This design was run with modified .lib files in place of the original ASAP7 PDK's. Gate delays, capacitances and power were changed (see the excerpt below), so these are not the results of the original ASAP7. The PDK's .lef, .gds and wire RC files are unchanged.

## src/rtl/plutox_bus_pkg.sv

```systemverilog
// Shared definitions for the CPU data-bus responder: MMIO addresses,
// responder state encoding and status register layout.
package plutox_bus_pkg;

  localparam logic [7:0] ADDR_GPIO = 8'hF0;
  localparam logic [7:0] ADDR_CNT  = 8'hF1;
  localparam logic [7:0] ADDR_STAT = 8'hF2;

  localparam int STAT_ERR_BIT = 0;

  typedef enum logic {
    IDLE    = 1'b0,
    RD_WAIT = 1'b1
  } state_e;

endpackage

```

## src/rtl/dmem_ram.sv

```systemverilog
// DEPTH x 8 register-file RAM: synchronous write, synchronous clear on reset,
// combinational read port.
module dmem_ram #(
  parameter int DEPTH = 16
) (
  input  logic                     clk,
  input  logic                     reset,
  input  logic                     we_i,
  input  logic [$clog2(DEPTH)-1:0] waddr_i,
  input  logic [7:0]               wdata_i,
  input  logic [$clog2(DEPTH)-1:0] raddr_i,
  output logic [7:0]               rdata_o
);

  logic [7:0] mem_q [DEPTH];

  always_ff @(posedge clk) begin
    if (reset) begin
      for (int i = 0; i < DEPTH; i++) begin
        mem_q[i] <= 8'h00;
      end
    end else if (we_i) begin
      mem_q[waddr_i] <= wdata_i;
    end
  end

  assign rdata_o = mem_q[raddr_i];

endmodule

```

## src/rtl/data_mem_responder.sv

```systemverilog
// Memory-side responder for the CPU data bus: RAM plus GPIO / cycle counter /
// status MMIO, programmable read latency, sticky bus error flag.
module data_mem_responder
  import plutox_bus_pkg::*;
#(
  parameter int DEPTH        = 16,
  parameter int READ_LATENCY = 1
) (
  input  logic       clk,
  input  logic       reset,
  input  logic [7:0] address,
  input  logic       mem_read,
  input  logic       mem_write,
  input  logic [7:0] data_in,
  output logic [7:0] data_out,
  output logic       rd_valid,
  output logic       busy,
  output logic [7:0] gpio_out,
  output logic       bus_err
);

  localparam int         AW       = $clog2(DEPTH);
  localparam logic [7:0] DEPTH_B  = 8'(DEPTH);
  localparam logic [1:0] LAT_LOAD = 2'(READ_LATENCY - 2);

  state_e     state_q;
  logic [1:0] lat_q;
  logic [7:0] snap_q;
  logic [7:0] data_out_q;
  logic       rd_valid_q;
  logic [7:0] gpio_q;
  logic [7:0] cnt_q, cnt_d;
  logic       err_q, err_d;

  logic       in_ram, is_gpio, is_cnt, is_stat, unmapped;
  logic       busy_now, rd_acc, wr_acc, err_set, err_clr, ram_we;
  logic [7:0] ram_rdata, rd_data;

  dmem_ram #(
    .DEPTH(DEPTH)
  ) u_ram (
    .clk    (clk),
    .reset  (reset),
    .we_i   (ram_we),
    .waddr_i(address[AW-1:0]),
    .wdata_i(data_in),
    .raddr_i(address[AW-1:0]),
    .rdata_o(ram_rdata)
  );

  always_comb begin
    in_ram   = address < DEPTH_B;
    is_gpio  = address == ADDR_GPIO;
    is_cnt   = address == ADDR_CNT;
    is_stat  = address == ADDR_STAT;
    unmapped = !(in_ram || is_gpio || is_cnt || is_stat);

    busy_now = state_q == RD_WAIT;
    wr_acc   = mem_write && !busy_now;
    // A simultaneous read/write strobe keeps only the write.
    rd_acc   = mem_read && !mem_write && !busy_now;
    ram_we   = wr_acc && in_ram;

    err_set  = ((mem_read || mem_write) && busy_now)
            || (mem_read && mem_write)
            || ((rd_acc || wr_acc) && unmapped);
    err_clr  = wr_acc && is_stat && data_in[STAT_ERR_BIT];
    err_d    = err_set || (err_q && !err_clr);
    cnt_d    = cnt_q + 8'd1;

    rd_data = 8'h00;
    if (in_ram) begin
      rd_data = ram_rdata;
    end else if (is_gpio) begin
      rd_data = gpio_q;
    end else if (is_cnt) begin
      rd_data = cnt_q;
    end else if (is_stat) begin
      rd_data[STAT_ERR_BIT] = err_q;
    end
  end

  always_ff @(posedge clk) begin
    if (reset) begin
      state_q    <= IDLE;
      lat_q      <= 2'd0;
      snap_q     <= 8'h00;
      data_out_q <= 8'h00;
      rd_valid_q <= 1'b0;
      gpio_q     <= 8'h00;
      cnt_q      <= 8'h00;
      err_q      <= 1'b0;
    end else begin
      cnt_q      <= cnt_d;
      err_q      <= err_d;
      rd_valid_q <= 1'b0;
      if (wr_acc && is_gpio) begin
        gpio_q <= data_in;
      end
      case (state_q)
        IDLE: begin
          if (rd_acc) begin
            // With unit latency the response is issued straight from the strobe edge.
            if (READ_LATENCY == 1) begin
              rd_valid_q <= 1'b1;
              data_out_q <= rd_data;
            end else begin
              snap_q  <= rd_data;
              lat_q   <= LAT_LOAD;
              state_q <= RD_WAIT;
            end
          end
        end
        RD_WAIT: begin
          if (lat_q == 2'd0) begin
            rd_valid_q <= 1'b1;
            data_out_q <= snap_q;
            state_q    <= IDLE;
          end else begin
            lat_q <= lat_q - 2'd1;
          end
        end
        default: state_q <= IDLE;
      endcase
    end
  end

  assign data_out = data_out_q;
  assign rd_valid = rd_valid_q;
  assign busy     = busy_now;
  assign gpio_out = gpio_q;
  assign bus_err  = err_q;

endmodule

```

## config.mk

```make
export PLATFORM = asap7
export DESIGN_NAME = data_mem_responder
export DESIGN_NICKNAME = d
export VERILOG_FILES = /design/src/rtl/plutox_bus_pkg.sv /design/src/rtl/dmem_ram.sv /design/src/rtl/data_mem_responder.sv
export SDC_FILE = /design/constraint.sdc
export NUM_CORES = 1
export LEC_CHECK = 0
export BUFFER_PORTS_ARGS = -buffer_cell BUFx2_ASAP7_75t_R
export CORE_UTILIZATION = 45
export CORNER = TC
export CTS_CLUSTER_DIAMETER = 15
export DETAILED_ROUTE_END_ITERATION = 10
export SKIP_LAST_GASP = 1
export SLEW_MARGIN = 25
export SYNTH_ARGS = -nofsm -noshare
export SYNTH_HDL_FRONTEND = slang
export SYNTH_SLANG_ARGS = --single-unit
export TC_NLDM_LIB_FILES = /design/modified/asap7sc7p5t_AO_RVT_TT_nldm_211120.lib /design/modified/asap7sc7p5t_INVBUF_RVT_TT_nldm_220122.lib /design/modified/asap7sc7p5t_OA_RVT_TT_nldm_211120.lib /design/modified/asap7sc7p5t_SIMPLE_RVT_TT_nldm_211120.lib /design/modified/asap7sc7p5t_SEQ_RVT_TT_nldm_220123.lib
```

## constraint.sdc

```tcl
# times in ps, capacitances in fF
create_clock -name clk -period 540 [get_ports clk]
set_clock_uncertainty 20 [all_clocks]
set_input_delay 27 -clock clk [delete_from_list [all_inputs] [get_ports clk]]
set_output_delay 27 -clock clk [all_outputs]
set_load 5 [all_outputs]
```

## asap7_excerpts/config.mk

```make
# Excerpt of asap7/config.mk
# The design's config.mk overrides what is set with ?=.
export DONT_USE_CELLS          = *x1p*_ASAP7* *xp*_ASAP7*
export DONT_USE_CELLS          += SDF* ICG*
export PLACE_DENSITY ?= 0.60
export MIN_ROUTING_LAYER       ?= M2
export MIN_CLK_ROUTING_LAYER   ?= M4
export MAX_ROUTING_LAYER       ?= M7
```

## asap7_excerpts/tech.lef

```lef
# Excerpt of asap7/lef/asap7_tech_1x_201209.lef
LAYER M1
  TYPE ROUTING ;
  DIRECTION VERTICAL ;
  PITCH 0.036 ;
  WIDTH 0.018 ;
END M1
LAYER M2
  TYPE ROUTING ;
  DIRECTION HORIZONTAL ;
  WIDTH 0.018 ;
  PITCH 0.045 0.036 ;
END M2
LAYER M3
  TYPE ROUTING ;
  DIRECTION VERTICAL ;
  PITCH 0.036 ;
  WIDTH 0.018 ;
END M3
LAYER M4
  TYPE ROUTING ;
  DIRECTION HORIZONTAL ;
  PITCH 0.048 ;
  WIDTH 0.024 ;
END M4
LAYER M5
  TYPE ROUTING ;
  DIRECTION VERTICAL ;
  PITCH 0.048 ;
  WIDTH 0.024 ;
END M5
LAYER M6
  TYPE ROUTING ;
  DIRECTION HORIZONTAL ;
  PITCH 0.064 ;
  WIDTH 0.032 ;
END M6
LAYER M7
  TYPE ROUTING ;
  DIRECTION VERTICAL ;
  PITCH 0.064 ;
  WIDTH 0.032 ;
  TYPE ROUTING ;
  DIRECTION VERTICAL ;
END M7
# Excerpt of asap7/lef/asap7sc7p5t_28_R_1x_220121a.lef
SITE asap7sc7p5t
  CLASS CORE ;
  SIZE 0.054 BY 0.270 ;
END asap7sc7p5t
```

## asap7_excerpts/setRC.tcl

```tcl
# Excerpt of asap7/setRC.tcl
# kohm/um and fF/um, for estimates until the routed wires are extracted.
set_layer_rc -layer M2 -resistance 4.62311E-02 -capacitance 1.84542E-01
set_layer_rc -layer M3 -resistance 3.63251E-02 -capacitance 1.53955E-01
set_layer_rc -layer M4 -resistance 2.03083E-02 -capacitance 1.89434E-01
set_layer_rc -layer M5 -resistance 1.93005E-02 -capacitance 1.71593E-01
set_layer_rc -layer M6 -resistance 1.18619E-02 -capacitance 1.76146E-01
set_layer_rc -layer M7 -resistance 1.25311E-02 -capacitance 1.47030E-01
set_wire_rc -signal -resistance 3.23151E-02 -capacitance 1.73323E-01
set_wire_rc -clock -resistance 5.13971E-02 -capacitance 1.44549E-01
```

## asap7_excerpts/modified/cells.lib

```liberty
/* modified .lib (not the original values) */
/* An excerpt, not the whole library; the values are the modified ones that the flow read. It holds,
   for a selection of cell families, the type with the most total area after synthesis of the first
   run. It also covers part of the worst setup path after synthesis of the first run. Delay tables
   are given for some arcs of that path, cut to the rows and columns near its slews and loads. Of an
   arc's conditions, only those that set its delay on the path are kept. The other tables are
   samples, cut to their first index points. Units and nominal conditions, the same in each file,
   are given once. Other cells, attributes and tables are omitted. */
/* /design/modified/asap7sc7p5t_AO_RVT_TT_nldm_211120.lib (modified) */
library (asap7sc7p5t_AO_RVT_TT_nldm_211120) {
  delay_model : table_lookup;
  capacitive_load_unit (1,ff);
  leakage_power_unit : "1pW";
  time_unit : "1ps";
  voltage_unit : "1V";
  input_threshold_pct_fall : 50;
  input_threshold_pct_rise : 50;
  nom_voltage : 0.7;
  output_threshold_pct_fall : 50;
  output_threshold_pct_rise : 50;
  slew_lower_threshold_pct_fall : 10;
  slew_lower_threshold_pct_rise : 10;
  slew_upper_threshold_pct_fall : 90;
  slew_upper_threshold_pct_rise : 90;
  lu_table_template (delay_template_7x7_x1) {
    variable_1 : input_net_transition;
    variable_2 : total_output_net_capacitance;
  }
  cell (AO21x1_ASAP7_75t_R) {
    area : 0.08748;
    leakage_power () {
      value : 150.453;
    }
    pin (Y) {
      direction : output;
      function : "(A1 * A2) + (B)";
      timing () {
        related_pin : "A1";
        timing_sense : positive_unate;
        timing_type : combinational;
        cell_rise (delay_template_7x7_x1) {
          index_1 ("5, 10, 20");
          index_2 ("0.72, 1.44");
          values ( \
            "10.602, 12.6828", \
            "11.3064, 13.3863", \
            "12.6004, 14.6825" \
          );
        }
      }
    }
    pin (A1) {
      direction : input;
      capacitance : 0.622748;
    }
    pin (A2) {
      direction : input;
      capacitance : 0.638422;
    }
    pin (B) {
      direction : input;
      capacitance : 0.639225;
    }
  }
}
/* /design/modified/asap7sc7p5t_INVBUF_RVT_TT_nldm_220122.lib (modified) */
library (asap7sc7p5t_INVBUF_RVT_TT_nldm_211120) {
  lu_table_template (delay_template_7x7_x1) {
    variable_1 : input_net_transition;
    variable_2 : total_output_net_capacitance;
  }
  cell (BUFx12f_ASAP7_75t_R) {
    area : 0.26244;
    pin (Y) {
      direction : output;
      function : "A";
      timing () {
        related_pin : "A";
        timing_sense : positive_unate;
        timing_type : combinational;
        cell_fall (delay_template_7x7_x1) {
          index_1 ("10, 20");
          index_2 ("5.76, 11.52, 23.04");
          values ( \
            "16.4905, 18.6444, 22.2452", \
            "19.6765, 21.8224, 25.3984" \
          );
        }
      }
    }
    pin (A) {
      direction : input;
      capacitance : 2.15545;
    }
  }
  cell (BUFx2_ASAP7_75t_R) {
    area : 0.0729;
    leakage_power () {
      value : 218.282;
    }
    pin (Y) {
      direction : output;
      function : "A";
    }
    pin (A) {
      direction : input;
      capacitance : 0.491537;
    }
  }
  cell (BUFx6f_ASAP7_75t_R) {
    area : 0.1458;
    pin (Y) {
      direction : output;
      function : "A";
      timing () {
        related_pin : "A";
        timing_sense : positive_unate;
        timing_type : combinational;
        cell_fall (delay_template_7x7_x1) {
          index_1 ("5, 10, 20");
          index_2 ("2.88, 5.76, 11.52");
          values ( \
            "14.4288, 16.4749, 19.8963", \
            "16.0941, 18.1419, 21.5703", \
            "19.347, 21.3658, 24.7945" \
          );
        }
      }
    }
    pin (A) {
      direction : input;
      capacitance : 1.10664;
    }
  }
  cell (INVx1_ASAP7_75t_R) {
    area : 0.04374;
    leakage_power () {
      value : 56.7863;
    }
    pin (Y) {
      direction : output;
      function : "!A";
      timing () {
        related_pin : "A";
        timing_sense : negative_unate;
        timing_type : combinational;
        cell_rise (delay_template_7x7_x1) {
          index_1 ("5, 10, 20");
          index_2 ("0.72, 1.44, 2.88");
          values ( \
            "4.3515, 6.19999, 9.81256", \
            "5.4806, 7.31802, 10.9071", \
            "7.30372, 9.61922, 13.3337" \
          );
        }
      }
    }
    pin (A) {
      direction : input;
      capacitance : 0.725316;
    }
  }
}
/* /design/modified/asap7sc7p5t_OA_RVT_TT_nldm_211120.lib (modified) */
library (asap7sc7p5t_OA_RVT_TT_nldm_211120) {
  lu_table_template (delay_template_7x7_x1) {
    variable_1 : input_net_transition;
    variable_2 : total_output_net_capacitance;
  }
  power_lut_template (power_template_7x7_x1) {
    variable_1 : input_transition_time;
    variable_2 : total_output_net_capacitance;
  }
  cell (OA211x2_ASAP7_75t_R) {
    area : 0.11664;
    leakage_power () {
      value : 164.784;
    }
    pin (Y) {
      direction : output;
      function : "(A1 * B * C) + (A2 * B * C)";
      internal_power () {
        related_pin : "C";
        when : "(!A1 * A2 * B)";
        rise_power (power_template_7x7_x1) {
          index_1 ("5, 10, 20");
          index_2 ("1.44, 2.88");
          values ( \
            "0.167855, 0.173368", \
            "0.166097, 0.171735", \
            "0.164845, 0.17005" \
          );
        }
      }
    }
    pin (A1) {
      direction : input;
      capacitance : 0.551544;
    }
    pin (A2) {
      direction : input;
      capacitance : 0.584106;
    }
    pin (B) {
      direction : input;
      capacitance : 0.445008;
    }
    pin (C) {
      direction : input;
      capacitance : 0.457033;
    }
  }
  cell (OA21x2_ASAP7_75t_R) {
    area : 0.10206;
    pin (Y) {
      direction : output;
      function : "(A1 * B) + (A2 * B)";
      timing () {
        related_pin : "B";
        timing_sense : positive_unate;
        timing_type : combinational;
        when : "(A1 * !A2)";
        cell_rise (delay_template_7x7_x1) {
          index_1 ("10, 20");
          index_2 ("1.44, 2.88, 5.76");
          values ( \
            "19.9609, 23.1591, 28.721", \
            "21.9522, 25.1452, 30.697" \
          );
        }
      }
    }
    pin (A1) {
      direction : input;
      capacitance : 0.626793;
    }
    pin (A2) {
      direction : input;
      capacitance : 0.660927;
    }
    pin (B) {
      direction : input;
      capacitance : 0.647099;
    }
  }
  cell (OAI21x1_ASAP7_75t_R) {
    area : 0.11664;
    pin (Y) {
      direction : output;
      function : "(!A1 * !A2) + (!B)";
      timing () {
        related_pin : "B";
        timing_sense : negative_unate;
        timing_type : combinational;
        when : "(!A1 * A2)";
        cell_rise (delay_template_7x7_x1) {
          index_1 ("5, 10");
          index_2 ("0.72, 1.44, 2.88");
          values ( \
            "5.11881, 6.42203, 9.01129", \
            "6.6142, 8.02607, 10.5628" \
          );
        }
      }
    }
    pin (A1) {
      direction : input;
      capacitance : 1.25701;
    }
    pin (A2) {
      direction : input;
      capacitance : 1.07632;
    }
    pin (B) {
      direction : input;
      capacitance : 1.41328;
    }
  }
}
/* /design/modified/asap7sc7p5t_SIMPLE_RVT_TT_nldm_211120.lib (modified) */
library (asap7sc7p5t_SIMPLE_RVT_TT_nldm_211120) {
  lu_table_template (delay_template_7x7_x1) {
    variable_1 : input_net_transition;
    variable_2 : total_output_net_capacitance;
  }
  power_lut_template (power_template_7x7_x1) {
    variable_1 : input_transition_time;
    variable_2 : total_output_net_capacitance;
  }
  cell (AND3x1_ASAP7_75t_R) {
    area : 0.08748;
    leakage_power () {
      value : 144.087;
    }
    pin (Y) {
      direction : output;
      function : "(A * B * C)";
      timing () {
        related_pin : "A";
        timing_sense : positive_unate;
        timing_type : combinational;
        cell_rise (delay_template_7x7_x1) {
          index_1 ("5, 10, 20");
          index_2 ("0.72, 1.44");
          values ( \
            "18.1797, 21.319", \
            "19.2552, 22.4338", \
            "21.634, 24.7213" \
          );
        }
      }
    }
    pin (A) {
      direction : input;
      capacitance : 0.548472;
    }
    pin (B) {
      direction : input;
      capacitance : 0.514304;
    }
    pin (C) {
      direction : input;
      capacitance : 0.51363;
    }
  }
  cell (MAJx2_ASAP7_75t_R) {
    area : 0.13122;
    leakage_power () {
      value : 245.801;
    }
    pin (Y) {
      direction : output;
      function : "(A * B) + (A * C) + (B * C)";
      timing () {
        related_pin : "A";
        timing_sense : positive_unate;
        timing_type : combinational;
        cell_rise (delay_template_7x7_x1) {
          index_1 ("5, 10");
          index_2 ("1.44, 2.88");
          values ( \
            "18.9717, 22.3381", \
            "20.2631, 23.6228" \
          );
        }
      }
    }
    pin (A) {
      direction : input;
      capacitance : 0.633475;
    }
    pin (B) {
      direction : input;
      capacitance : 1.19537;
    }
    pin (C) {
      direction : input;
      capacitance : 1.01655;
    }
  }
  cell (NAND2x1_ASAP7_75t_R) {
    area : 0.08748;
    leakage_power () {
      value : 86.6737;
    }
    pin (Y) {
      direction : output;
      function : "(!A) + (!B)";
      timing () {
        related_pin : "A";
        timing_sense : negative_unate;
        timing_type : combinational;
        cell_rise (delay_template_7x7_x1) {
          index_1 ("5, 10, 20");
          index_2 ("0.72, 1.44");
          values ( \
            "6.12249, 7.87137", \
            "7.13457, 8.94086", \
            "9.29291, 11.0652" \
          );
        }
      }
      internal_power () {
        related_pin : "B";
        rise_power (power_template_7x7_x1) {
          index_1 ("5, 10, 20");
          index_2 ("0.72, 1.44, 2.88");
          values ( \
            "0.269514, 0.280235, 0.288918", \
            "0.258911, 0.267311, 0.277027", \
            "0.248422, 0.254813, 0.264495" \
          );
        }
      }
    }
    pin (A) {
      direction : input;
      capacitance : 1.00999;
    }
    pin (B) {
      direction : input;
      capacitance : 1.01014;
    }
  }
  cell (NOR2x1_ASAP7_75t_R) {
    area : 0.08748;
    leakage_power () {
      value : 125.556;
    }
    pin (Y) {
      direction : output;
      function : "(!A * !B)";
      timing () {
        related_pin : "A";
        timing_sense : negative_unate;
        timing_type : combinational;
        cell_rise (delay_template_7x7_x1) {
          index_1 ("5, 10, 20");
          index_2 ("0.72, 1.44");
          values ( \
            "5.88756, 7.66735", \
            "6.84139, 8.63524", \
            "8.3558, 10.3519" \
          );
        }
      }
    }
    pin (A) {
      direction : input;
      capacitance : 0.951292;
    }
    pin (B) {
      direction : input;
      capacitance : 0.966321;
    }
  }
  cell (OR3x1_ASAP7_75t_R) {
    area : 0.08748;
    pin (Y) {
      direction : output;
      function : "(A) + (B) + (C)";
      timing () {
        related_pin : "C";
        timing_sense : positive_unate;
        timing_type : combinational;
        cell_fall (delay_template_7x7_x1) {
          index_1 ("5, 10, 20");
          index_2 ("0.72, 1.44");
          values ( \
            "17.3356, 19.5521", \
            "18.0259, 20.2559", \
            "19.3208, 21.5477" \
          );
        }
      }
    }
    pin (A) {
      direction : input;
      capacitance : 0.567849;
    }
    pin (B) {
      direction : input;
      capacitance : 0.53094;
    }
    pin (C) {
      direction : input;
      capacitance : 0.531214;
    }
  }
  cell (OR4x1_ASAP7_75t_R) {
    area : 0.10206;
    leakage_power () {
      value : 161.665;
    }
    pin (Y) {
      direction : output;
      function : "(A) + (B) + (C) + (D)";
      timing () {
        related_pin : "D";
        timing_sense : positive_unate;
        timing_type : combinational;
        cell_fall (delay_template_7x7_x1) {
          index_1 ("5, 10");
          index_2 ("0.72, 1.44, 2.88");
          values ( \
            "22.7379, 25.2618, 29.3531", \
            "23.3645, 25.8805, 29.9712" \
          );
        }
      }
    }
    pin (A) {
      direction : input;
      capacitance : 0.572328;
    }
    pin (B) {
      direction : input;
      capacitance : 0.529781;
    }
    pin (C) {
      direction : input;
      capacitance : 0.525866;
    }
    pin (D) {
      direction : input;
      capacitance : 0.544543;
    }
  }
  cell (OR5x1_ASAP7_75t_R) {
    area : 0.11664;
    pin (Y) {
      direction : output;
      function : "(A) + (B) + (C) + (D) + (E)";
      timing () {
        related_pin : "D";
        timing_sense : positive_unate;
        timing_type : combinational;
        cell_fall (delay_template_7x7_x1) {
          index_1 ("10, 20");
          index_2 ("0.72, 1.44, 2.88");
          values ( \
            "28.4121, 31.2292, 35.7266", \
            "29.665, 32.471, 36.9839" \
          );
        }
      }
    }
    pin (A) {
      direction : input;
      capacitance : 0.495995;
    }
    pin (B) {
      direction : input;
      capacitance : 0.45088;
    }
    pin (C) {
      direction : input;
      capacitance : 0.449286;
    }
    pin (D) {
      direction : input;
      capacitance : 0.449891;
    }
    pin (E) {
      direction : input;
      capacitance : 0.485706;
    }
  }
  cell (XOR2x2_ASAP7_75t_R) {
    area : 0.16038;
    leakage_power () {
      value : 234.509;
    }
    pin (Y) {
      direction : output;
      function : "(A * !B) + (!A * B)";
      timing () {
        related_pin : "A";
        timing_sense : positive_unate;
        timing_type : combinational;
        when : "!B";
        cell_rise (delay_template_7x7_x1) {
          index_1 ("5, 10, 20");
          index_2 ("1.44, 2.88");
          values ( \
            "18.8138, 22.0046", \
            "19.7991, 22.9876", \
            "21.6259, 24.7996" \
          );
        }
      }
    }
    pin (A) {
      direction : input;
      capacitance : 1.04975;
    }
    pin (B) {
      direction : input;
      capacitance : 1.10812;
    }
  }
}
/* /design/modified/asap7sc7p5t_SEQ_RVT_TT_nldm_220123.lib (modified) */
library (asap7sc7p5t_SEQ_RVT_TT_nldm_220123) {
  lu_table_template (delay_template_7x7) {
    variable_1 : input_net_transition;
    variable_2 : total_output_net_capacitance;
  }
  power_lut_template (passive_power_template_7x1) {
    variable_1 : input_transition_time;
  }
  cell (DFFHQNx1_ASAP7_75t_R) {
    area : 0.2916;
    leakage_power () {
      value : 310.145;
    }
    pin (QN) {
      direction : output;
      function : "IQN";
      timing () {
        related_pin : "CLK";
        timing_sense : non_unate;
        timing_type : rising_edge;
        cell_rise (delay_template_7x7) {
          index_1 ("5, 10, 20");
          index_2 ("0.72, 1.44, 2.88");
          values ( \
            "27.1936, 30.0199, 34.623", \
            "28.1946, 31.024, 35.6281", \
            "30.0844, 32.9147, 37.5182" \
          );
        }
      }
    }
    pin (CLK) {
      direction : input;
      capacitance : 0.517462;
      internal_power () {
        when : "(!D * !QN)";
        fall_power (passive_power_template_7x1) {
          index_1 ("5, 10");
          values ( \
            "0.918139, 0.912648" \
          );
        }
      }
    }
    pin (D) {
      direction : input;
      capacitance : 0.609116;
    }
    ff (IQN,IQNN) {
      clocked_on : "CLK";
      next_state : "!D";
    }
  }
}
```

(results with the modified .lib)
# --- After elaboration in Yosys (flattened, before gate mapping) ---
# Memories as Yosys holds them, arrays and structs flattened.
# Index checks and enable logic that the tools add are counted.
word_totals:
  reg_bits: 29
  latchBits: 0
  ramBits: 128
  mem_bits_ro: 0
  in_bits: 20
  elab_cells: 66
  n_memories: 1
mem_list:
  columns: ["memory", "depth", "width", "read_ports", "rd_clocked_by_memory_dff", "wr", "line_no", "rtl"]
  rows:
  - ["u_ram.mem_q", 16, 8, 1, 0, 16, "dmem_ram.sv:15", "logic [7:0] mem_q [DEPTH];"]
classes:
  add_sub_neg: 2
  multipliers: 0
  div: 0
  n_lt_le_gt_ge: 1
  eq_ne: 5
  n_shift: 0
  mux: 20
  n_bitwise: 2
  reduce_logical: 28
op_table:
  columns: ["cell", "count"]
  rows:
  - ["$mux W8", 5]
  - ["$eq A8 B8 Y1 const B", 3]
  - ["$pmux W8 S2", 1]
  - ["$logic_and A1 B1 Y1", 11]
  - ["$mux W1", 11]
  - ["$add A8 B1 Y8 const B", 1]
  - ["$logic_or A1 B1 Y1", 8]
  - ["$lt A8 B5 Y1 const B", 1]
  - ["$reduce_or A8 Y1", 1]
  - ["$mux W7", 1]
  - ["$logic_not A1 Y1", 4]
  - ["$mux W4", 1]
  - ["$reduce_and A2 Y1", 2]
  - ["$logic_not A2 Y1", 1]
  - ["$ne A2 B1 Y1 const B", 1]
  - ["$ne A2 B2 Y1 const B", 1]
  - ["$not A1 Y1", 2]
  - ["$pmux W1 S2", 1]
  - ["$reduce_or A2 Y1", 1]
  - ["$sub A2 B1 Y2 const B", 1]

# --- Longest topological paths before layout ---
# Gate-level depths: netlist of the first run.
depth:
  word_depth: 8
  depth_mapped: 9
  depth_no_buf: 5

# --- Cells and area by module ---
# From an unflattened synthesis of the first run, not the netlist that was laid out.
unflattened:
  hier_cells: 919
  area_unflattened_um2: 118.637
modules_own_cells:
  columns: ["module", "instances", "cells_per_inst", "area_each_um2", "seq_area_each_um2"]
  rows:
  - ["dmem_ram", 1, 763, 97.832, 37.325]
  - ["data_mem_responder", 1, 156, 20.806, 8.456]

# --- Worst setup path after synthesis of the first run ---
# OpenSTA, ideal clock, no wires.
synth_path:
  kind: "input-to-reg"
  startpoint: "input port address[7]"
  endpoint: "memory u_ram.mem_q[4][5]"
  setup_ps: 9.3
  arrival_ps: 201.4
  required_ps: 510.7
  setup_slack_ps: 309.4
  stages: 9
  cell_sequence: "OR4x1 > BUFx6f > OR5x1 > BUFx6f > OR3x1 > BUFx6f > BUFx12f > OAI21x1 > OA21x2"
synth_rtl:
  columns: ["element", "line_no", "rtl"]
  rows:
  - ["from (decl)", "data_mem_responder.sv:11", "input logic [7:0] address,"]
  - ["to (decl)", "dmem_ram.sv:15", null]

# --- Cells and area after synthesis of the first run, for the excerpt's cell types ---
synth_cells_by_type:
  columns: ["lib_cell", "count", "area_um2"]
  rows:
  - ["DFFHQNx1", 157, 45.781]
  - ["OA211x2", 105, 12.247]
  - ["OA21x2", 103, 10.512]
  - ["OAI21x1", 87, 10.148]
  - ["NAND2x1", 94, 8.223]
  - ["AO21x1", 72, 6.299]
  - ["INVx1", 101, 4.418]
  - ["BUFx2", 58, 4.228]
  - ["NOR2x1", 19, 1.662]
  - ["AND3x1", 15, 1.312]
  - ["OR4x1", 9, 0.919]
  - ["BUFx6f", 6, 0.875]
  - ["OR3x1", 9, 0.787]
  - ["XOR2x2", 4, 0.642]
  - ["BUFx12f", 2, 0.525]
  - ["OR5x1", 3, 0.350]
  - ["MAJx2", 1, 0.131]
  - ["other types (14)", 70, 7.290]
  - ["all cells", 915, 116.348]

# --- Slew, load and delay along the worst setup path after synthesis of the first run ---
# OpenSTA, ideal clock, no wires.
synth_launch:
  kind: "input-to-reg"
  port_arrival_ps: 27.0
synth_path_arcs:
  columns: ["lib_cell", "pins", "edge_in_out", "input_transition_ps", "load_cap_fF", "arc_delay_ps", "out_arrival_ps"]
  rows:
  - ["OR4x1", "D->Y", "fall->fall", 0.0, 1.11, 23.5, 50.5]
  - ["BUFx6f", "A->Y", "fall->fall", 10.4, 5.70, 18.2, 68.7]
  - ["OR5x1", "D->Y", "fall->fall", 10.2, 1.11, 29.9, 98.7]
  - ["BUFx6f", "A->Y", "fall->fall", 11.8, 5.60, 18.6, 117.3]
  - ["OR3x1", "C->Y", "fall->fall", 10.1, 1.11, 19.2, 136.5]
  - ["BUFx6f", "A->Y", "fall->fall", 9.0, 10.63, 20.7, 157.2]
  - ["BUFx12f", "A->Y", "fall->fall", 15.2, 8.11, 19.0, 176.3]
  - ["OAI21x1", "B->Y", "fall->rise", 9.2, 0.65, 6.2, 182.5]
  - ["OA21x2", "B->Y", "rise->rise", 13.7, 0.61, 18.9, 201.4]
synth_path_end:
  arrival_ps: 201.4
  required_ps: 510.7
  setup_slack_ps: 309.4

(results with the modified .lib)
==> results of run 1 <==
## synthesized netlist by cell type
library cell	count
NAND2x1	94
BUFx12f	2
OR3x1	9
AO32x1	8
OAI21x1	87
DFFHQNx1	157
INVx1	101
AO33x2	8
OR5x1	3
NOR2x1	19
AOI21x1	2
NAND3x1	1
INVx2	1
AO21x1	72
MAJx2	1
OA21x2	103
XOR2x2	4
AND4x1	2
OR4x1	9
NOR3x1	1
BUFx6f	6
BUFx3	24
BUFx4	2
OR2x2	6
AND5x1	1
BUFx5	3
AOI221x1	1
OA211x2	105
AND3x1	15
BUFx2	58
AND2x2	10
## logic make-up after synthesis
group	share of synthesized area, %
buffers and inverters	11.0
and+or+nand+nor	13.1
adders and majority gates	0.113
DFF	39.3
xor gates and xnor gates	0.551
AOI/OAI and AO/OA	35.9
## area by class of cell
| cell class | instances | area (um^2) |
|---|---|---|
| inverters | 102 | 4.48 |
| well taps | 118 | 3.44 |
| repair buffers | 75 | 5.64 |
| multi-input cells | 561 | 57.8 |
| clock buffers | 19 | 3.62 |
| flip-flops and latches | 157 | 45.8 |
| clock inverters | 12 | 1.09 |
| fillers | 1313 | 134 |
## metal layers
| metal | part of all wire (%) | wire (um) | track usage [%] |
|---|---|---|---|
| M2 | 42 | 1100 | 24.0 |
| M7 | 0 | 0 | 0 |
| M6 | 0 | 0 | 0 |
| M3 | 50 | 1320 | 20.0 |
| M5 | 1.9 | 51 | 2.05 |
| M4 | 6.8 | 180 | 2.51 |
## worst max-delay path, delay by kind of cell (launching register included)
kind,cells,cell delay [ps]
flops,1,44
simple gates,3,156
compound gates,2,37
## metrics by stage
| step | worst slack, ps | hold slack [ps] | util (%) |
|---|---|---|---|
| global placement | 226 | 23.6 | 45.0 |
| CTS | 267 | 0.295 | 47.7 |
| finish | 265 | -0.428 | 47.7 |
| floorplan | 309 | 20.6 | - |
| detailed placement | 227 | 22.8 | 45.0 |
| global route | 259 | 0.144 | 47.7 |
## timing repair
action,in CTS,in global routing
hold buffers,31,0
resized for setup,0,0
hold endpoints to repair,135,0
## cell usage in the layout (no fill, tap or decap), drive strengths merged
cell type | Yosys | final
NOR3 | 1 | 1
OR5 | 3 | 3
MAJ | 1 | 1
BUF | 95 | 94
OA211 | 105 | 105
AND2 | 10 | 10
OR4 | 9 | 9
NAND3 | 1 | 1
OR2 | 6 | 6
AOI21 | 2 | 2
INV | 102 | 114
XOR2 | 4 | 4
AO21 | 72 | 72
OA21 | 103 | 103
AND5 | 1 | 1
AND3 | 15 | 15
DFFHQN | 157 | 157
AOI221 | 1 | 1
AO32 | 8 | 8
OAI21 | 87 | 87
AO33 | 8 | 8
OR3 | 9 | 9
NAND2 | 94 | 94
NOR2 | 19 | 19
AND4 | 2 | 2
## registers in the layout, summed over array words and instances (netlist names)
| register | cells |
|---|---|
| u_ram.mem_q | 128 |
| cnt_q | 8 |
| data_out | 8 |
| gpio_out | 8 |
| lat_q | 2 |
| bus_err | 1 |
| busy | 1 |
| rd_valid | 1 |
## how the worst max path moves through the flow
| stage | startpoint | to | cells past startpoint |
|---|---|---|---|
| after floorplan | address[7] | u_ram.mem_q[4][5] | 9 |
| after global placement | reset | u_ram.mem_q[12][4] | 6 |
| after detailed placement | reset | u_ram.mem_q[12][2] | 6 |
| after CTS | busy | u_ram.mem_q[8][7] | 5 |
| after global routing | busy | u_ram.mem_q[4][0] | 5 |
| final | busy | u_ram.mem_q[8][7] | 5 |
## power breakdown
part | total (W) | internal [W] | switching [W] | leakage, nW
Sequential | 0.000557 | 0.000555 | 0.00000155 | 46.4
Combinational | 0.0000596 | 0.0000208 | 0.0000387 | 95.1
Clock | 0.000325 | 0.000172 | 0.000154 | 10.0
==> results list, run 1 <==
* Required time of the worst setup path: 585 ps
* Worst-case headroom to the max-slew limit: 43.2%
- In this run the critical register-to-register path is captured at u_ram.mem_q[8][7].
- The initial utilization of the core area, before any placement, comes to 45.5%.
* Min cycle time layout: 275 ps
- Synthesized net count: 935
* Number of max-cap violations: 0
- After detailed routing, the average wire length per cell comes to 2.54 um.
* Total design power: 0.000942 W
- The first TritonRoute pass finished after 4 iterations.
* Die Wd: 18.1 um
- Total congestion overflow after global routing: 0
* Hold crit path type: input port to flop
- At the end of routability-driven placement, the weighted congestion stood at 0.580.
- Arrival time of data at the critical path endpoint: 321 ps
- After synthesis, the netlist uses 31 different library cells.
- FF-to-FF Start: busy
- Number of diodes added for antenna fixing: 0
- Number of global-route vias before repair: 7172
- In this run the mean area of a mapped cell was 0.127 um^2.
- The H-tree was split into 4 levels.
- Ranked by total cell area, the synthesized netlist is headed by DFFHQNx1, OA211x2, OA21x2.
* Number of placement rows: 59
- In the final layout, the share of cells above drive strength 1 is 37.1%.
- Ordered cell list for the critical path: NAND2x1 -> OR5x1 -> OR3x1 -> OAI21x1 -> OA21x2
- The number of pins with negative max-slew slack in the final report was 0.
* Total routing usage reported by global routing: 9.95%
- Measured in cells, the most critical reg-to-reg path has a length of 5.
- Peak supply drop: 0.00271 V
* Post-layout net count: 934
- Power spread over the standard cell area amounts to 7730 mW/mm^2.
- Total number of vias: 8164
* Die area: 327 um^2
- DFFHQNx1 takes more of the synthesized area than any other cell.
- Achievable clock frequency: 3.63 GHz
- Of the synthesized area, sequential elements account for 39.3%.
- The finished layout holds 1044 standard cells, fillers aside.
- Cell area after synthesis: 116 um^2
- First-pass GRT wire length: 4020 um
- After legalization and detailed placement, the total HPWL measured 1670 um.
* I/O pin total: 39
* Hold Path Depth: 3
* Design area: 122 um^2
- Clock-pin slew was measured on the worst setup and hold paths at 17 ps.
* Buffers added on ports: 38
- In this run the most critical hold path is launched from data_in[0].
- Of the post-synthesis cell area, the dominant cell type holds 39.3%.
- Status: finished, violations left
* Critical Path Start Type: flop
- The critical path is of the flop to flop type.
- Summed over all cells, the static leakage comes to 152 nW.
- Final worst-path cycle share: 51.0%
- Final TNS setup: 0 ps
- CTS Root Cell: BUFx4
- The detailed router finished its first iteration with 216 violations.
* Longest Clk Path Bufs: 2
- Clock sink count: 157
- Setup violations remaining at the end of the flow were counted as 0.
- In this design, the stage delay of the slowest critical-path cell is 76 ps.
- At the pin with the least slew margin, the transition time is 182 ps.
- Worst skew pair latency: 76 ps
- Detailed-route DRC error count: 0
- The floorplan step set the die height to 18.1 um.
* Post-Place Cell Area: 115 um^2
- Category of the worst setup path capture point: flop
- Violated checks: hold timing
- Compared with the post-synthesis result, the final layout area differs by 4.74%.
* Final routed wirelength across all metal layers: 2650 um
- The setup check on the worst reg-to-reg path leaves a slack of 265 ps.
- The number of failing hold endpoints at the final stage is 1.
* Via count normalized by instance count: 7.82
* Clock buffers created by TritonCTS: 17
- Number of cells in the design after placement: 982
* Count of mapped cells out of synthesis: 915
- Antenna-violating nets left: 0
- Hold timing on the final database bottoms out at a slack of -0.428 ps.
- After synthesis the netlist holds a flip-flop and latch count of 157.
- In this run the standard cell core region covers 255 um^2.
- Once the clock tree was built, the setup fixing pass inserted 0 buffers.
- Unrepaired setup endpoints after global routing: no
- For this run, the number of Yosys warnings is 1.
- Terminating pin of the worst hold path: u_ram.mem_q[9][0]
- TritonCTS built the clock tree.
- Entering global routing, the biggest net connects 55 pins.
- The slowest stage of the critical path belongs to the cell OR5x1.
- Maximum fanout encountered on the critical timing path: 28
(Power assumes the default switching activity.)
==> inputs of run 2 (changes only) <==
- clock period: 540 -> 260 ps (I/O delays scaled with it)
(results with the modified .lib)
==> run 2 against run 1 <==
The flow now finishes without violations. Critical path depth rose by 1. Routed wire length rose by 0.49%. Global-route usage barely moved. Sequential share of layout area fell by 1.2 points. Final cell count rose by 3.9%. Non-clock buffer count rose by 40. Combinational power rose by 120%. Count of clock-buffer cells in the layout fell by 2. First-iteration DRC count fell by 33%. Largest cell class unchanged.
==> results list, run 2 (synthesized netlist as in run 1, its figures left out) <==
- Leakage power: 160 nW (+5.3%)
- The number of iterations in the first detailed-routing pass came to 4 (unchanged).
- Worst skew pair latency: 78 ps (+3 ps)
- Achievable clock frequency: 4.26 GHz (+17%)
- Final setup violation count: 0 (unchanged)
- The die extent in x came to 18.1 um (unchanged).
- In this run the clock root is driven by a BUFx4.
- Most common cell after layout, fill and taps aside: DFFHQNx1
- Category of the worst setup path capture point: flop
- The number of routed nets with antenna violations is 0 (unchanged).
- The vertical extent of the die is 18.1 um (unchanged).
* Number of placement rows: 59 (unchanged)
- The first-pass GRT wire length came to 4010 um (-0.27%).
- The fraction of layout cells with a size suffix above 1 came to 39.8% (+2.7 points).
* Final non-filler cell total: 1085 (+3.9%)
* Final worst-path cycle share: 90.3% (+39 points)
* Sum of M3 wire segment lengths after detailed routing: 1380 um (+4.5%)
- Clk pin slew, worst setup/hold paths: 17 ps (about the same)
- Final hold vios: 0 (-1)
* Wirelength per Cell: 2.46 um (-3.3%)
- Longest Clk Path Bufs: 2 (unchanged)
- Detailed-route DRC error count: 0 (unchanged)
* Clock tree from TritonCTS: built
- Relative area change from synthesis to final layout: 8.28%
- Gates resized, CTS repair: 0 (unchanged)
- Clock sink count: 157 (unchanged)
* Min cycle time layout: 235 ps (-40.5 ps)
- Unrepaired setup endpoints after global routing: no
- The number of vias per cell after detailed routing came to 7.62 (-2.6%).
* I/O pin total: 39 (unchanged)
- Initial core utilization: 45.5% (unchanged)
* Final-report max-slew violation count: 0 (unchanged)
- The global route total overflow is 0 (unchanged).
- Buffers added on ports: 38 (unchanged)
- The number of DRC markers in iteration 0 was 145 (-33%).
* Die area: 327 um^2 (unchanged)
- The total detailed-routing wirelength was 2670 um (+0.49%).
- Maximum number of pins on one net before global-route repair: 52 (-5.5%)
- Post-layout net count: 974 (+4.3%)
- The flow ran to the end, and the final reports show no timing, DRC or antenna violations.
- The area of the core is 255 um^2 (unchanged).
- The number of global-route vias before repair came to 7224 (+0.73%).
- More flip-flops sit in one register than any other, and that register is u_ram.mem_q.
- The final weighted congestion in routability-driven placement is 0.568 (-1.9%).
* Critical Path Start Type: flop
* Number of cells in the design after placement: 996 (+1.4%)
- The actual transition at the worst max-transition pin is 157 ps (-24.9 ps).
- The number of buffers added by the clock tree synthesis step came to 17 (unchanged).
- The max capacitance violation total came to 0 (unchanged).
* FF-to-FF setup slack: 25 ps (-240 ps)
* Power per unit of standard cell area: 15800 mW/mm^2 (+100%)
- Required time of the worst setup path: 311 ps (-274 ps)
* Most used cells in the layout excluding fill and tap cells: DFFHQNx1, OA211x2, OA21x2, INVx1, NAND2x1
- The post-detailed-placement half-perimeter wirelength was 1700 um (+1.4%).
* Wire length on M2: 1050 um (-4.9%)
- Peak supply drop: 0.00580 V (+110%)
- Worst-case headroom to the max-slew limit: 51.0% (+7.8 points)
- The critical path is of the flop to flop type.
- The worst slack on hold paths was 3.44 ps (+3.86 ps).
* Length of routed M4 wiring: 202 um (+12%)
- The total negative setup slack was 0 ps (unchanged).
- Hold crit path type: input port to flop
* Total number of vias: 8265 (+1.2%)
- Max reg flops: 128 (unchanged)
- Total routing usage reported by global routing: 9.96% (about the same)
* Count of H-tree levels built during CTS: 4 (unchanged)
- Number of diodes added for antenna fixing: 0 (unchanged)
- The arrival time at the worst endpoint is 286 ps (-35 ps).
- Total design power: 0.00199 W (+110%)
- The maximum fanout count along the critical path is 27 (-3.6%).
## run 2: area by class of cell
type                       instances  area (um^2)
clock inverter                    15         1.94
timing repair buffer             115         9.17
inverter                         102         4.48
sequential                       157         45.8
fill                            1364          130
multi-input combinational        561         57.8
tap                              118         3.44
clock buffer                      17         3.37
## run 2: final timing paths
path                      startpoint                 end  cells past startpoint
setup / recovery                busy   u_ram.mem_q[5][4]                      6
hold reg to reg   u_ram.mem_q[13][1]  u_ram.mem_q[13][1]                      2
hold / removal             mem_write         gpio_out[4]                      6
setup reg to reg                busy   u_ram.mem_q[5][4]                      6
## run 2: critical path: stages, from the launching register on
cell and delay, ps:
DFFHQNx1 45, NAND2x1 16, OR5x1 33, BUFx3 35, OA211x2 39, AO21x1 14
BUFx2 16
## run 2: power by group
group | internal, W | total, W | switching [W]
Clock | 0.000356 | 0.000701 | 0.000345
Sequential | 0.00115 | 0.00116 | 0.00000340
Combinational | 0.0000513 | 0.000133 | 0.0000816
Total | 0.00156 | 0.00199 | 0.000430
## run 2: stage by stage
step                      instance area [um^2]  setup WS, ps  utilization (%)
after detailed placement                   117          28.7             45.6
final                                      126          25.1             49.3
after CTS                                  126          31.7             49.2
after global routing                       126          17.9             49.3
after floorplan                            116          37.3                -
after global placement                     117          27.5             45.6
## run 2: routing by layer
metal  global-route usage (%)  up-vias  share of wire [%]
M3                       21.0      383                 52
M7                          0        -                  0
M4                       2.55       36                7.6
M2                       22.9     4615                 39
M6                          0        0                  0
M5                       1.89        0                1.4
M1                          -     3231                  -
## run 2: repair_timing
action,4_1_cts,5_1_grt
endpoints found under the hold margin,149,3
hold buffers,53,4
setup buffers,0,0
==> inputs of run 3 (changes only) <==
- CORE_ASPECT_RATIO: unset -> 0.75
- CTS_CLUSTER_DIAMETER: 15 -> unset
(results with the modified .lib)
==> run 3 against run 2 <==
Design area shrank 1.3%. Sequential power is essentially flat. Critical endpoint is now u_ram.mem_q[9][7]. Register-to-register slack gained 2 ps.
==> results list, run 3 (synthesized netlist as in run 1, its figures left out) <==
- Unrepaired setup endpoints after global routing: no
- Final TNS setup: 0 ps (unchanged)
* Buffers added on ports: 38 (unchanged)
* Most used cells in the layout excluding fill and tap cells: DFFHQNx1, OA211x2, OA21x2, INVx1, NAND2x1
- The final cycle utilization of the critical path came to 89.4% (-0.92 points).
- M3 Use GR: 17.4% (-3.6 points)
- The endpoint identified for the worst register-to-register timing path is u_ram.mem_q[9][7].
- Worst setup slack before clock tree synthesis: 32.7 ps (+4.02 ps)
- The number of global-route vias before repair came to 7126 (-1.4%).
* Post-CTS setup buffer count: 0 (unchanged)
- The required time of the worst setup path came to 310 ps (about the same).
- Layout filler cell count: 1340 (-1.8%)
- Clock buffers created by TritonCTS: 17 (unchanged)
- Clk pin slew, worst setup/hold paths: 17 ps (about the same)
- Post-layout net count: 967 (-0.72%)
- The run finished with clean final reports.
- Die area: 328 um^2 (+0.21%)
* Min cycle time layout: 233 ps (-2.39 ps)
- The normalized max-slew margin came to 55.0% (+4.0 points).
- Counting flops per register, the top entry is u_ram.mem_q.
* Maximum fanout encountered on the critical timing path: 27 (unchanged)
- The minimum setup slack in the final design came to 27.5 ps (+2.39 ps).
* Arrival time of data at the critical path endpoint: 283 ps (-3 ps)
- The setup slack on the worst flop-to-flop path is 27 ps (+2 ps).
* Number of cells in the design after placement: 982 (-1.4%)
* Share of final-layout standard cells stronger than drive strength 1: 39.4% (-0.44 points)
- The global route total overflow is 0 (unchanged).
* End point of the critical path: u_ram.mem_q[9][7]
- Final setup violation count: 0 (unchanged)
* Logic depth of the worst register-to-register path: 6 (unchanged)
* Category of the worst setup path capture point: flop
- The vertical extent of the die was 15.9 um (-12%).
- The number of vias per cell after detailed routing is 7.84 (+3.0%).
- Leakage power: 159 nW (-0.41%)
- The M2 track demand over resource came to 26.7% (+3.9 points).
* Post-CTS Hold Buffers: 46 (-13%)
- Estimated wirelength of the detail-placed design: 1670 um (-1.4%)
- Number of max-cap violations: 0 (unchanged)
- Worst skew pair latency: 76 ps (-2 ps)
- The total detailed-routing wirelength is 2670 um (+0.11%).
- The largest net degree at the start of global routing is 75 (+44%).
* Global routing's busiest layer: M2
* Relative area change from synthesis to final layout: 6.86%
* Detailed-route DRC error count: 0 (unchanged)
- Most common cell after layout, fill and taps aside: DFFHQNx1
- Clock tree from TritonCTS: built
* Total routing usage reported by global routing: 10.0% (+0.069 points)
- The post-route non-filler standard cell count was 1062 (-2.1%).
- Number of DRC markers in iteration 0: 192 (+32%)
- The M4 usage in global routing is 2.55% (-0.0049 points).
* Initial core utilization: 45.6% (+0.078 points)
- The first-pass GRT wire length came to 4020 um (+0.37%).
- The number of failing hold endpoints at the final stage was 0 (unchanged).
- Clock sink count: 157 (unchanged)
- FF-to-FF Start: busy
- The number of iterations in the first detailed-routing pass came to 4 (unchanged).
* Gates resized, CTS repair: 0 (unchanged)
- Wirelength per Cell: 2.51 um (+2.3%)
- Tracing the worst setup path back leads to its startpoint at busy.
- The peak supply drop was 0.00533 V (-8.2%).
- CTS Root Cell: BUFx4
- The count of vias placed by the detailed router is 8331 (+0.80%).
- Achievable clock frequency: 4.30 GHz (+1.0%)
* Number of placement rows: 51 (-14%)
* Critical Path Start Type: flop
- The final weighted congestion in routability-driven placement came to 0.573 (+0.74%).
* Measured slew at the worst slew-check pin: 144 ps (-12.8 ps)
- The number of diodes was 0 (unchanged).
* Max reg flops: 128 (unchanged)
- Die Wd: 20.6 um (+14%)
- Count of H-tree levels built during CTS: 4 (unchanged)
- Final-report max-slew violation count: 0 (unchanged)
- The area of the core came to 255 um^2 (-0.17%).
- The tightest min-delay check is of the input port to flop type.
* Power per unit of standard cell area: 15700 mW/mm^2 (-0.41%)
- The setup path with the least slack is of type flop to flop.
* I/O pin total: 39 (unchanged)
* Antenna-violating nets left: 0 (unchanged)
* Longest Clk Path Bufs: 2 (unchanged)
## run 3: cell count changes in the layout (fill, tap and decap cells not counted), sizes merged
cell / change
CKINVDC: -2
INV: +1
BUF: -6
## run 3: where the power goes
part	switching, W	internal (W)	leakage, nW	total [W]
sequential	0.00000347	0.00115	46.4	0.00116
combinational	0.0000807	0.0000491	103	0.000130
clock	0.000319	0.000348	9.80	0.000667
total	0.000403	0.00155	159	0.00195
## run 3: layout make-up
class	count	area [um^2]	share of cell area, %
clock buffers	18	3.51	2.83
flip-flops and latches	157	45.8	36.8
clock inverters	14	1.14	0.915
repair buffers	108	8.63	6.94
inverters	102	4.48	3.60
well taps	102	2.97	2.39
multi-input cells	561	57.8	46.5
## run 3: per-stage QoR
step                      hold slack (ps)  instance area (um^2)  total power, W  utilization (%)
after floorplan                      13.9                   116         0.00130                -
after global placement               25.6                   116         0.00131             45.5
after detailed placement             25.8                   116         0.00131             45.5
after CTS                           0.213                   124         0.00196             48.7
after global routing               0.0102                   124         0.00198             48.7
final                                4.59                   124         0.00195             48.7
## run 3: layer usage
layer / wire, um / part of all wire (%)
M2: 1250 / 47
M3: 1170 / 44
M4: 194 / 7.3
M5: 52 / 1.9
M6: 0 / 0
M7: 0 / 0
## run 3: worst min path at each step
| stage | end | depth (start not counted) | from |
|---|---|---|---|
| after floorplan | bus_err | 3 | mem_write |
| after global placement | u_ram.mem_q[13][1] | 2 | u_ram.mem_q[13][1] |
| after detailed placement | u_ram.mem_q[13][4] | 2 | u_ram.mem_q[13][4] |
| after CTS | bus_err | 6 | address[6] |
| after global routing | u_ram.mem_q[6][4] | 4 | data_in[4] |
| final | u_ram.mem_q[6][4] | 4 | data_in[4] |
## run 3: critical path: stages (launching register included)
cell and delay [ps]:
DFFHQNx1 46, NAND2x1 15, OR5x1 33, BUFx3 36, OA211x2 39, AO21x1 14
BUFx2 16
